$ cat src/rtl/cam_pkg.sv
// Shared state encoding, pin mapping and default timing for the camera power-up sequencer.
package cam_pkg;

    typedef enum logic [2:0] {
        IDLE  = 3'd0,
        PWDN  = 3'd1,
        RST   = 3'd2,
        BOOT  = 3'd3,
        READY = 3'd4
    } state_t;

    typedef struct packed {
        logic pwdn;
        logic rst_n;
        logic busy;
        logic ready;
    } pins_t;

    localparam int unsigned T_PWDN_MS_DEF = 5;
    localparam int unsigned T_RST_US_DEF  = 10;
    localparam int unsigned T_BOOT_MS_DEF = 20;

    function automatic pins_t pins_of(input state_t s);
        pins_t p;
        case (s)
            PWDN:    p = '{pwdn: 1'b1, rst_n: 1'b0, busy: 1'b1, ready: 1'b0};
            RST:     p = '{pwdn: 1'b0, rst_n: 1'b0, busy: 1'b1, ready: 1'b0};
            BOOT:    p = '{pwdn: 1'b0, rst_n: 1'b1, busy: 1'b1, ready: 1'b0};
            READY:   p = '{pwdn: 1'b0, rst_n: 1'b1, busy: 1'b0, ready: 1'b1};
            default: p = '{pwdn: 1'b1, rst_n: 1'b0, busy: 1'b0, ready: 1'b0};
        endcase
        return p;
    endfunction

endpackage

$ cat src/rtl/cam_pwr_seq.sv
// Camera power-up sequencer: times PWDN / RESET_N from the us/ms tick strobes after a start request.
module cam_pwr_seq
    import cam_pkg::*;
#(
    parameter int unsigned CNT_W     = 8,
    parameter int unsigned T_PWDN_MS = T_PWDN_MS_DEF,
    parameter int unsigned T_RST_US  = T_RST_US_DEF,
    parameter int unsigned T_BOOT_MS = T_BOOT_MS_DEF
) (
    input  logic clk,
    input  logic rst,
    input  logic us_tck,
    input  logic ms_tck,
    input  logic start,
    output logic cam_pwdn,
    output logic cam_rst_n,
    output logic busy,
    output logic ready,
    output logic done
);

    state_t           state;
    logic [CNT_W-1:0] cnt;
    pins_t            pins;
    logic             own_tck;
    logic [31:0]      target;
    logic             hit;

    // Each timed state listens to exactly one tick; the other is ignored.
    always_comb begin
        own_tck = 1'b0;
        target  = '0;
        case (state)
            PWDN: begin own_tck = ms_tck; target = T_PWDN_MS; end
            RST:  begin own_tck = us_tck; target = T_RST_US;  end
            BOOT: begin own_tck = ms_tck; target = T_BOOT_MS; end
            default: ;
        endcase
    end

    assign hit = (32'(cnt) == target);

    always_ff @(posedge clk) begin
        if (rst) begin
            state <= IDLE;
            cnt   <= '0;
            pins  <= pins_of(IDLE);
            done  <= 1'b0;
        end else begin
            done <= 1'b0;
            case (state)
                IDLE, READY: begin
                    if (start) begin
                        state <= PWDN;
                        cnt   <= '0;
                        pins  <= pins_of(PWDN);
                    end
                end
                PWDN: begin
                    if (hit) begin
                        state <= RST;
                        cnt   <= '0;
                        pins  <= pins_of(RST);
                    end else if (own_tck && cnt != '1) begin
                        cnt <= cnt + CNT_W'(1);
                    end
                end
                RST: begin
                    if (hit) begin
                        state <= BOOT;
                        cnt   <= '0;
                        pins  <= pins_of(BOOT);
                    end else if (own_tck && cnt != '1) begin
                        cnt <= cnt + CNT_W'(1);
                    end
                end
                BOOT: begin
                    if (hit) begin
                        state <= READY;
                        cnt   <= '0;
                        pins  <= pins_of(READY);
                        done  <= 1'b1;
                    end else if (own_tck && cnt != '1) begin
                        cnt <= cnt + CNT_W'(1);
                    end
                end
                default: begin
                    state <= IDLE;
                    cnt   <= '0;
                    pins  <= pins_of(IDLE);
                end
            endcase
        end
    end

    assign cam_pwdn  = pins.pwdn;
    assign cam_rst_n = pins.rst_n;
    assign busy      = pins.busy;
    assign ready     = pins.ready;

    // A tick arriving at a saturated counter means a T_* value does not fit in CNT_W bits.
    a_cnt_sat: assert property (@(posedge clk) disable iff (rst) !(own_tck && !hit && cnt == '1));

endmodule

$ cat config.mk
export PLATFORM = ihp-sg13g2
export DESIGN_NAME = cam_pwr_seq
export DESIGN_NICKNAME = d
export VERILOG_FILES = /design/src/rtl/cam_pkg.sv /design/src/rtl/cam_pwr_seq.sv
export SDC_FILE = /design/constraint.sdc
export NUM_CORES = 1
export LEC_CHECK = 0
export BUFFER_PORTS_ARGS = -buffer_cell sg13g2_buf_2
export CORE_AREA = 24 24 87 90
export DETAILED_ROUTE_END_ITERATION = 8
export DIE_AREA = 0 0 111 114
export PLACE_DENSITY = 0.64
export SKIP_CTS_REPAIR_TIMING = 1
export SYNTH_ARGS = -nofsm -noshare
export SYNTH_HDL_FRONTEND = slang
export SYNTH_SLANG_ARGS = --single-unit
$ cat constraint.sdc
create_clock -name clk -period 2.5 [get_ports clk]
set_input_delay 0.25 -clock clk [delete_from_list [all_inputs] [get_ports clk]]
set_output_delay 0.25 -clock clk [all_outputs]
set_load 0.05 [all_outputs]
## Word-level counts from Yosys, hierarchy flattened

Index checks and enable logic that the tools add are counted.

| operators by class | value |
|---|---|
| eq/ne operators | 11 |
| bitwise operators | 1 |
| reductions and logical operators | 8 |
| add/subtract/negate cells | 1 |
| multiplexer cells | 17 |

Operators by type and width:

| kind | number |
|---|---|
| $eq A8 B32 Y1 | 1 |
| $mux W8 | 3 |
| $mux W4 | 4 |
| $pmux W4 S4 | 1 |
| $pmux W8 S2 | 1 |
| $pmux W5 S3 | 1 |
| $mux W3 | 4 |
| $pmux W3 S4 | 1 |
| $add A8 B1 Y8 const B | 1 |
| $ne A2 B2 Y1 const B | 4 |
| $ne A8 B8 Y1 const B | 1 |
| $eq A3 B2 Y1 const B | 2 |
| $reduce_or A2 Y1 | 3 |
| $reduce_and A4 Y1 | 1 |
| $eq A3 B1 Y1 const B | 1 |
| $eq A3 B3 Y1 const B | 1 |
| $logic_not A3 Y1 | 1 |
| $ne A3 B1 Y1 const B | 1 |
| $reduce_or A3 Y1 | 1 |
| $pmux W1 S2 | 1 |
| $reduce_and A2 Y1 | 1 |
| $logic_and A1 B1 Y1 | 1 |
| $mux W1 | 1 |
| $not A1 Y1 | 1 |

| storage, ports and cells | value |
|---|---|
| word-level logic and storage cells | 45 |
| register bits | 16 |
| output and inout port bits | 5 |

## Logic depth before layout (Yosys ltp)

Gate-level depths: netlist of run 1.

| depth | value |
|---|---|
| depth after elaboration | 7 |
| mapped depth | 8 |
| gate-level depth less buffers | 6 |

## Worst setup path before layout of run 1

OpenSTA, ideal clock, no wires.

| path | value |
|---|---|
| path type | flip-flop to flip-flop |
| start point | register state[2] |
| end point | register cnt[6] |
| slack | 1186 ps |
| data arrival time | 1188 ps |
| cell stages (with the launch flop) | 9 |
| buffers on the path | 2 |
| data required time | 2374 ps |
| cell sequence | dfrbpq_1 > buf_8 > nand2b_1 > xnor2_1 > nor4_1 > a221oi_1 > buf_4 > or4_1 > a21oi_1 |

| on the way | value |
|---|---|
| longest elaborated chain between the ends | 6 |
| elaborated cells on any way between the ends | 17 |

RTL lines:

| item | RTL line | RTL |
|---|---|---|
| start, declared | cam_pwr_seq.sv:22 | `state_t state;` |
| start signal, assigned | cam_pwr_seq.sv:45 | `state <= IDLE;` |
| start signal, assigned | cam_pwr_seq.sv:54 | `state <= PWDN;` |
| start signal, assigned | cam_pwr_seq.sv:61 | `state <= RST;` |
| branches (longest 6 deep; another with $eq A8 B32 Y1) | n/a |  |
| end signal, assigned | cam_pwr_seq.sv:65 | `cnt <= cnt + CNT_W'(1);` |
| end signal, assigned | cam_pwr_seq.sv:74 | `cnt <= cnt + CNT_W'(1);` |
| end signal, assigned | cam_pwr_seq.sv:84 | `cnt <= cnt + CNT_W'(1);` |
| end, declared | cam_pwr_seq.sv:23 | `logic [CNT_W-1:0] cnt;` |

Parallel ways; which one is timed is not known.
A chain may end at the register's enable or synchronous reset.

## Worst setup path after layout of run 1

| path | value |
|---|---|
| start point | register state[0] |
| end point | register pins, in the netlist busy |

| on the way | value |
|---|---|
| longest elaborated chain between the ends | 5 |
| elaborated cells on any way between the ends | 14 |

RTL lines:

| item | RTL line | RTL |
|---|---|---|
| $eq A3 B2 Y1 or $eq A3 B1 Y1 (tied branches) | cam_pwr_seq.sv:33, cam_pwr_seq.sv:51 |  |
| $pmux W5 S3 | cam_pwr_seq.sv:33 | `case (state)` |
| $eq A8 B32 Y1 | cam_pwr_seq.sv:41 | `assign hit = (32'(cnt) == target);` |
| $ne A2 B2 Y1 (no source line) | n/a |  |
| $reduce_and A4 Y1 (no source line) | n/a |  |
| end signal, assigned | cam_pwr_seq.sv:47 | `pins <= pins_of(IDLE);` |
| end signal, assigned | cam_pwr_seq.sv:56 | `pins <= pins_of(PWDN);` |
| end signal, assigned | cam_pwr_seq.sv:63 | `pins <= pins_of(RST);` |
| end, declared | cam_pwr_seq.sv:24 | `pins_t pins;` |

Several ways; a longest one is shown, not always the timed one.

==> out/metrics.yaml, run 1 <==
placed_design:
  dpl_worst_slack_ps: 912
  gp_congestion: 0.489
  io_buffers: 9
  hpwl_um: 2250
global_routing:
  grt_usage_pct: 3.61
  antenna_found_initial: 0
  grt_pass1_wl_um: 4900
  grt.overflow.total: 0
  grt_max_degree: 9
  first_global_vias: 839
power_and_ir_drop:
  ir_worst_vdd_mv: 0.973
  p_int_uw: 387
  p_per_area_nw_per_um2: 245
  comb_power_share_pct: 10.8
  leakage_nw: 121
  swShare_pct: 19.4
  switchingPower_uw: 93.3
  p_clk_share_pct: 20.3
  power_frac_seq_pct: 68.9
worst_setup_path:
  worstSetupPathType: "flip-flop to flip-flop"
  rr_startpoint: "state[0]"
  ff2ff_path_depth: 8
  crit_chain: "buf_1 > and2_1 > a22oi_1 > o21ai_1 > a21oi_1 > buf_1 > or2_1 > a221oi_1"
  regToRegSetupSlack_ps: 900
  cp_max_fo: 7
  slowest_stage: "a21oi_1"
  timing.rr.end: "busy"
  worstSetupStartpointType: "flip-flop"
  slowest_delay_ps: 230
  crit_start: "state[0]"
  path_buf_inv: 2
  cp_top_family: "compound AO/OA/AOI/OAI gates"
  arrival_ps: 1650
  end_kind: "flip-flop"
  crit_path_frequent_cell: "buf_1"
  cp.required_ps: 2550
sta:
  fmax_mhz: 626
  worstMarginPinSlew_ps: 331
  fin_skew_ps: 3.10
  drv_fanout: 0
  fin_setup_tns_ps: 0
  period_needed_ps: 1600
  hold_viol_final: 0
  slew_headroom_pct: 86.8
  fin_ws_ps: 903
  setup_viol: 0
  rsz0062_at_grt: "false"
  finalCritPeriodShare_pct: 63.9
  slew_violations: 0
yosys:
  synthTopCellsByArea: "dfrbpq_1 (41%), a21oi_1 (6.1%), a221oi_1 (4.9%)"
  synth_area_per_cell_um2: 15.3
  synth_cells: 117
  synth.top_cell.area_share_pct: 41.0
  synthSimpleGateAreaFrac_pct: 30.9
  syn-cell-area_um2: 1790
  synth_xor_area_share_pct: 1.62
  synth-seq-area-share_pct: 41.0
  ys_types: 30
  synth_comb_area_leader: "simple AND/OR/NAND/NOR gates"
  synth-seq-cells: 15
  yosys_warnings: 1
  synth_flop_cell: "dfrbpq_1"
  synth_compound_area_share_pct: 15.9
  synth_mux_area_share_pct: 2.12
  yosysTopAreaCell: "dfrbpq_1"
floorplan:
  die_w_um: 111
  die_area_um2: 12700
  rows: 16
  dieHeight_um: 114
  num_tap_cells: 0
  core_area_um2: 3800
  num_io_pins: 10
  start_util_pct: 47.2
clock_network:
  htree_levels: 2
  clk_latency_ps: 190
  cts_buffers: 5
  clockBufferDepth: 2
  cts.sinks: 15
  cts_tree: "built"
  path_clk_slew_ps: 50
  root_buffer: "buf_2"
route:
  wl_um: 2960
  wl_metal3_um: 1300
  drc: 0
  metal4_wirelength_um: 132
  wl_per_cell_um: 20.2
  ant_nets: 0
  drt-initial-drc-count: 44
  wl_metal2_um: 1530
  dr_total_vias: 861
  drt-pass1-iter-count: 4
  viasPerCell: 5.86
layout:
  drive_gt1_share_pct: 11.6
  diodes: 0
  syn_to_final_growth_pct: 9.40
  fin_nets: 153
  final_cell_mix: "dfrbpq_1 (15), tiehi (15), buf_2 (14)"
hold_path:
  hold_class: "input pin to flip-flop"
  hold_start: "rst"
  holdPathStages: 2
  whs_endpoint: "cnt[5]"
run:
  maxCapViolations: 0
outcome:
  status: "finished clean"
synth_stat cells, drive strengths merged, types with 3 or more instances:
library cell	number
nand3	3
dfrbpq	15
nor2b	8
and2	5
nand2b	6
nand2	9
a221oi	6
nor2	9
nor4	6
buf	6
inv	4
a21oi	12
o21ai	6
routing by layer:
metal   vias up  global-route usage, %  part of all wire, %
Metal2      365                   9.49                   52
Metal5        -                      0                    0
Metal3       22                   5.26                   44
Metal1      474                      -                    -
Metal4        0                  0.309                  4.5
logic make-up after synthesis:
kind of cell,count (synthesis)
simple gates,59
compound gates,27
flops,15
buf+inv,11
xor+xnor,2
mux,2
other cells,1
area by class of cell:
class	count	area [µm²]
Fill cell	226	1840
Inverter	4	21.8
Clock buffer	5	45.4
Tie cell	15	109
Sequential cell	15	735
Timing Repair Buffer	17	140
Multi-Input combinational cell	90	907
Clock inverter	1	5.44
sequential cells by signal, summed over array words and instances, names as in the netlist:
name and count:
cam_rst_n 1, state 3, busy 1, cnt 8, done 1, cam_pwdn 1
through the flow:
stage               utilization [%]  power, mW  hold WS (ps)  std cells  instance area [µm²]
finish                         51.6      0.480           243        147                 1960
global route                   51.6      0.503           238        147                 1960
CTS                            51.6      0.485           245        147                 1960
detailed placement             50.3      0.387           294        141                 1910
global placement               50.3      0.387           291        141                 1910
floorplan                         -      0.381           308        131                 1900
worst max path at each step:
| stage | cells past startpoint | to | slack, ps |
|---|---|---|---|
| 6_report | 8 | busy | 900 |
| 5_1_grt | 8 | busy | 750 |
| 3_3_place_gp | 8 | busy | 900 |
| 2_1_floorplan | 8 | cnt[6] | 1190 |
| 4_1_cts | 8 | busy | 900 |
| 3_5_place_dp | 8 | busy | 910 |
power by group through the flow:
stage	sequential [mW]	clock, mW	combinational, mW
2_1_floorplan	0.340	0	0.0404
3_3_place_gp	0.336	0	0.0513
3_5_place_dp	0.336	0	0.0512
4_1_cts	0.331	0.103	0.0514
5_1_grt	0.330	0.115	0.0573
6_report	0.331	0.0977	0.0517
No activity file was read; power rests on OpenSTA's default activity.
==> inputs of run 2 (changes only) <==
Clock period 2.5 ns to 1.5 ns, I/O delays scaled along.
==> out/metrics.yaml, run 2 (synthesis gave the netlist of run 1 again) <==
sta:
  period_needed_ps: 1350  # -246 ps
  hold_viol_final: 0  # unchanged
  fmax_mhz: 741  # +18%
  fin_setup_tns_ps: 0  # unchanged
  worstMarginPinSlew_ps: 232  # -99.0 ps
  slew_violations: 0  # unchanged
  rsz0062_at_grt: "false"
  slew_headroom_pct: 90.7  # +3.9 points
  finalCritPeriodShare_pct: 90.0  # +26 points
  fin_skew_ps: 6.53  # +3.42 ps
  setup_viol: 0  # unchanged
  whs_ps: 154  # -88.9 ps
  drv_fanout: 0  # unchanged
floorplan:
  die_w_um: 111  # unchanged
  core_area_um2: 3800  # unchanged
  num_io_pins: 10  # unchanged
  die_area_um2: 12700  # unchanged
  rows: 16  # unchanged
  num_tap_cells: 0  # unchanged
  dieHeight_um: 114  # unchanged
  start_util_pct: 47.2  # unchanged
layout:
  final_cell_mix: "buf_2 (16), dfrbpq_1 (15), tiehi (15)"
  fin_nets: 158  # +3.3%
  final_common_cell: "buf_2"
  diodes: 0  # unchanged
  reg_top3: "cnt: 8 flops, state: 3 flops"
  largest_reg_flops: 8  # unchanged
  fill_cells: 226  # unchanged
  syn_to_final_growth_pct: 11.6
  largest-register: "cnt"
  drive_gt1_share_pct: 12.5  # +0.94 points
global_routing:
  antenna_found_initial: 0  # unchanged
  grt_max_degree: 9  # unchanged
  grt.overflow.total: 0  # unchanged
  first_global_vias: 884  # +5.4%
  grt_usage_pct: 3.59  # -0.016 points
  grt_pass1_wl_um: 5010  # +2.3%
hold_path:
  hold_class: "input pin to flip-flop"
clock_network:
  root_buffer: "buf_2"
  cts.sinks: 15  # unchanged
  clockBufferDepth: 2  # unchanged
  path_clk_slew_ps: 50  # about the same
  clk_latency_ps: 180  # about the same
  htree_levels: 2  # unchanged
  cts_buffers: 5  # unchanged
  cts_tree: "built"
outcome:
  status: "finished clean"
route:
  wl_per_cell_um: 19.5  # -3.5%
  wl_um: 2960  # -0.20%
  viasPerCell: 5.93  # +1.2%
  drt-pass1-iter-count: 4  # unchanged
  ant_nets: 0  # unchanged
  drt-initial-drc-count: 51  # +16%
  drc: 0  # unchanged
  dr_total_vias: 901  # +4.6%
worst_setup_path:
  regToRegSetupSlack_ps: 150  # -750 ps
  worstSetupPathType: "flip-flop to flip-flop"
  cp_max_fo: 8  # +1
  arrival_ps: 1410  # -240 ps
  end_kind: "flip-flop"
  worstSetupStartpointType: "flip-flop"
  cp.required_ps: 1560  # -990 ps
power_and_ir_drop:
  p_per_area_nw_per_um2: 399  # +63%
  ir_worst_vdd_mv: 2.59  # +170%
  leakage_nw: 119  # -1.7%
placed_design:
  hpwl_um: 2300  # +2.1%
  io_buffers: 9  # unchanged
  gp_congestion: 0.489  # about the same
run:
  maxCapViolations: 0  # unchanged
## run 2: changes by cell type in the layout (fill, tap and decap cells not counted), sizes merged
cell | previous run | this run
buf | 22 | 27
## run 2: routing by layer
| layer | GRT usage (%) | part of all wire (%) | wire (µm) |
|---|---|---|---|
| Metal2 | 9.10 | 51 | 1500 |
| Metal5 | 0 | 0 | 0 |
| Metal3 | 5.71 | 47 | 1380 |
| Metal4 | 0 | 2.4 | 72 |
## run 2: final timing paths
path	startpoint	end	cells past startpoint
max reg2reg	cnt[1]	cnt[0]	7
max	cnt[1]	cnt[0]	7
min reg2reg	cam_pwdn	cam_pwdn	2
min	rst	cnt[5]	2
## run 2: layout make-up
type	instances	area, µm²	area share [%]
clock inverter	1	5.44	0.272
clock buffer	5	45.4	2.26
inverter	4	21.8	1.09
timing repair buffer	22	180	8.97
tie	15	109	5.43
sequential	15	735	36.7
multi-input combinational	90	907	45.3
## run 2: worst max-delay path, stage by stage (launching register included)
cell and delay [ps]:
dfrbpq_1 250, and4_2 250, and3_1 170, a221oi_1 80, a221oi_1 150, buf_2 150, mux2_1 100, nor2b_1 80
## run 2: where the power goes
group          total, mW  internal [mW]  switching, mW
registers          0.553          0.548        0.00542
clock network      0.155         0.0678         0.0871
logic             0.0914         0.0340         0.0574
## run 2: per-stage QoR
step | instances | power, mW | util (%) | worst slack, ps | area, µm²
after CTS | 152 | 0.808 | 52.6 | 135 | 2000
final | 152 | 0.799 | 52.7 | 150 | 2000
after floorplan | 131 | 0.634 | - | 186 | 1900
after detailed placement | 146 | 0.649 | 51.2 | 157 | 1950
after global routing | 152 | 0.836 | 52.7 | 13.1 | 2000
after global placement | 146 | 0.649 | 51.2 | 142 | 1950
==> inputs of run 3 (changes only) <==
Settings changed: ABC_AREA set to 1, PLACE_DENSITY 0.64 to 0.63, SKIP_CTS_REPAIR_TIMING 1 to unset, SKIP_LAST_GASP set to 1.
==> out/metrics.yaml, run 3 <==
outcome:
  status: "finished clean"
worst_setup_path:
  rr_startpoint: "state[1]"
  cp_top_family: "simple AND/OR/NAND/NOR gates"
  path_buf_inv: 1  # unchanged
  timing.rr.end: "cnt[1]"
  slowest_stage: "dfrbpq_1"
  cp.required_ps: 1570  # about the same
  ff2ff_path_depth: 11  # +4
  cp_max_fo: 7  # -1
  worstSetupPathType: "flip-flop to flip-flop"
  arrival_ps: 1380  # -30 ps
  slowest_delay_ps: 270  # +20 ps
  end_kind: "flip-flop"
  worstSetupStartpointType: "flip-flop"
  regToRegSetupSlack_ps: 180  # +30 ps
  crit_chain: "nand3_1 > nand2_1 > nand2_1 > nor2_1 > nand2_2 > nand2_2 > nand2_2 > buf_4 > nand3_1 > nand2_1 > nor2b_1"
clock_network:
  root_buffer: "buf_2"
  path_clk_slew_ps: 50  # about the same
  cts_tree: "built"
  cts.sinks: 15  # unchanged
  cts_buffers: 5  # unchanged
  clk_latency_ps: 190  # about the same
  clockBufferDepth: 2  # unchanged
  htree_levels: 2  # unchanged
route:
  drt-pass1-iter-count: 4  # unchanged
  dr_total_vias: 953  # +5.8%
  viasPerCell: 5.64  # -4.9%
  wl_per_cell_um: 18.8  # -3.2%
  ant_nets: 0  # unchanged
  metal4_wirelength_um: 144  # +100%
  wl_metal2_um: 1610  # +7.1%
  drt-initial-drc-count: 64  # +25%
  wl_metal3_um: 1430  # +3.5%
  wl_um: 3180  # +7.7%
  drc: 0  # unchanged
layout:
  reg_top3: "cnt: 8 flops, state: 3 flops"
  largest_reg_flops: 8  # unchanged
  fin_util_pct: 52.8  # +0.14 points
  fin_nets: 175  # +11%
  largest-register: "cnt"
  fill_cells: 235  # +4.0%
  syn_to_final_growth_pct: 15.7
  final_cell_mix: "nand2_1 (31), inv_1 (18), tiehi (15)"
  final_area_um2: 2010  # +0.27%
  instances_no_fill: 169  # +11%
  diodes: 0  # unchanged
  drive_gt1_share_pct: 18.9  # +6.4 points
  final_common_cell: "nand2_1"
sta:
  worstMarginPinSlew_ps: 165  # -67.2 ps
  hold_viol_final: 0  # unchanged
  fmax_mhz: 759  # +2.6%
  fin_setup_tns_ps: 0  # unchanged
  finalCritPeriodShare_pct: 87.8  # -2.2 points
  drv_fanout: 0  # unchanged
  rsz0062_at_grt: "false"
  slew_headroom_pct: 93.4  # +2.7 points
  setup_viol: 0  # unchanged
  period_needed_ps: 1320  # -33.6 ps
  fin_skew_ps: 2.93  # -3.60 ps
  slew_violations: 0  # unchanged
yosys:
  synth_flop_cell: "dfrbpq_1"
  ys_types: 20  # -33%
  synth.most_common_cell: "nand2_1"
  synth-seq-cells: 15  # unchanged
  synth_cells: 135  # +15%
  syn-cell-area_um2: 1740  # -3.2%
  synth-seq-area-share_pct: 42.3  # +1.4 points
  synth.top_cell.area_share_pct: 42.3  # +1.4 points
  synthTopCellsByArea: "dfrbpq_1 (42%), nand2_1 (13%), nand3_1 (7.3%)"
  yosys_warnings: 1  # unchanged
  synthTopCellsByCount: "nand2_1 (31), inv_1 (17), dfrbpq_1 (15)"
  yosysTopAreaCell: "dfrbpq_1"
  synth_area_per_cell_um2: 12.9  # -16%
floorplan:
  die_w_um: 111  # unchanged
  die_area_um2: 12700  # unchanged
  core_area_um2: 3800  # unchanged
  rows: 16  # unchanged
  num_io_pins: 10  # unchanged
  num_tap_cells: 0  # unchanged
  start_util_pct: 45.7  # -1.5 points
  dieHeight_um: 114  # unchanged
power_and_ir_drop:
  p_per_area_nw_per_um2: 784  # +97%
  leakage_nw: 117  # -1.5%
  ir_worst_vdd_mv: 3.78  # +46%
  fin_total_pwr_mw: 1.58  # +97%
placed_design:
  dpl.cell_count: 160  # +9.6%
  placed_area_um2: 1930  # -0.75%
  io_buffers: 9  # unchanged
  gp_congestion: 0.474  # -3.1%
  hpwl_um: 2470  # +7.5%
global_routing:
  grt_usage_pct: 3.88  # +0.29 points
  grt_pass1_wl_um: 5330  # +6.3%
  first_global_vias: 931  # +5.3%
  grt_max_degree: 8  # -1
  antenna_found_initial: 0  # unchanged
  grt.overflow.total: 0  # unchanged
hold_path:
  hold_class: "input pin to flip-flop"
  hold_start: "rst"
  holdPathStages: 2  # unchanged
  whs_endpoint: "cnt[6]"
run:
  maxCapViolations: 0  # unchanged
-- run 3: cell count changes in the layout (fill, tap and decap cells not counted), sizes merged, moves of 6 or more --
cell	previous run	this run
a221oi	6	0
buf	27	21
inv	5	20
nand2	9	40
nand2b	6	0
nand3	3	14
nor4	6	0
-- run 3: cells by family after synthesis --
| group | count (synthesis) | synth area share, % |
|---|---|---|
| xor gates and xnor gates | 2 | 1.67 |
| buffers and inverters | 21 | 7.42 |
| other | 1 | 0.418 |
| and+or+nand+nor | 81 | 40.1 |
| AOI/OAI and AO/OA | 15 | 8.05 |
| DFF | 15 | 42.3 |
-- run 3: cell type report --
| class | count | area [µm²] | area share, % |
|---|---|---|---|
| Clock buffer | 5 | 45.4 | 2.26 |
| Clock inverter | 1 | 5.44 | 0.271 |
| Inverter | 19 | 107 | 5.33 |
| Multi-Input combinational cell | 98 | 865 | 43.1 |
| Sequential cell | 15 | 737 | 36.7 |
| Tie cell | 15 | 109 | 5.42 |
| Timing Repair Buffer | 16 | 140 | 6.96 |
-- run 3: metrics by stage --
stage | hold WS [ps] | setup WS, ps
after floorplan | 290 | 265
after global placement | 286 | 155
after detailed placement | 287 | 115
after CTS | 93.3 | 86.9
after global routing | 92.6 | 36.0
final | 94.8 | 183
-- run 3: power by group --
group	switching [mW]	internal (mW)
logic	0.452	0.239
registers	0.0586	0.666
clock network	0.0918	0.0677
-- run 3: how the worst max path moves through the flow --
stage / cells after the start / startpoint / to / slack [ps]
6_report: 11 / state[1] / cnt[1] / 180
5_1_grt: 12 / state[2] / cnt[2] / 40
4_1_cts: 12 / state[0] / cnt[5] / 90
3_5_place_dp: 13 / state[0] / cnt[1] / 110
3_3_place_gp: 13 / state[0] / cnt[1] / 150
2_1_floorplan: 12 / state[2] / cam_rst_n / 270
-- run 3: timing repair --
action                                  in CTS  in global routing
hold buffers                                 0                  0
gates resized for setup                      0                  1
setup buffers                                0                  3
endpoints found under the setup margin       0                  9
-- run 3: metal layers --
metal   vias to the layer above  share of wire [%]  track usage (%)
Metal3                       28                 45             6.05
Metal4                        0                4.5                0
Metal2                      434                 51             9.99
Metal1                      491                  -                -
Metal5                        -                  0                0
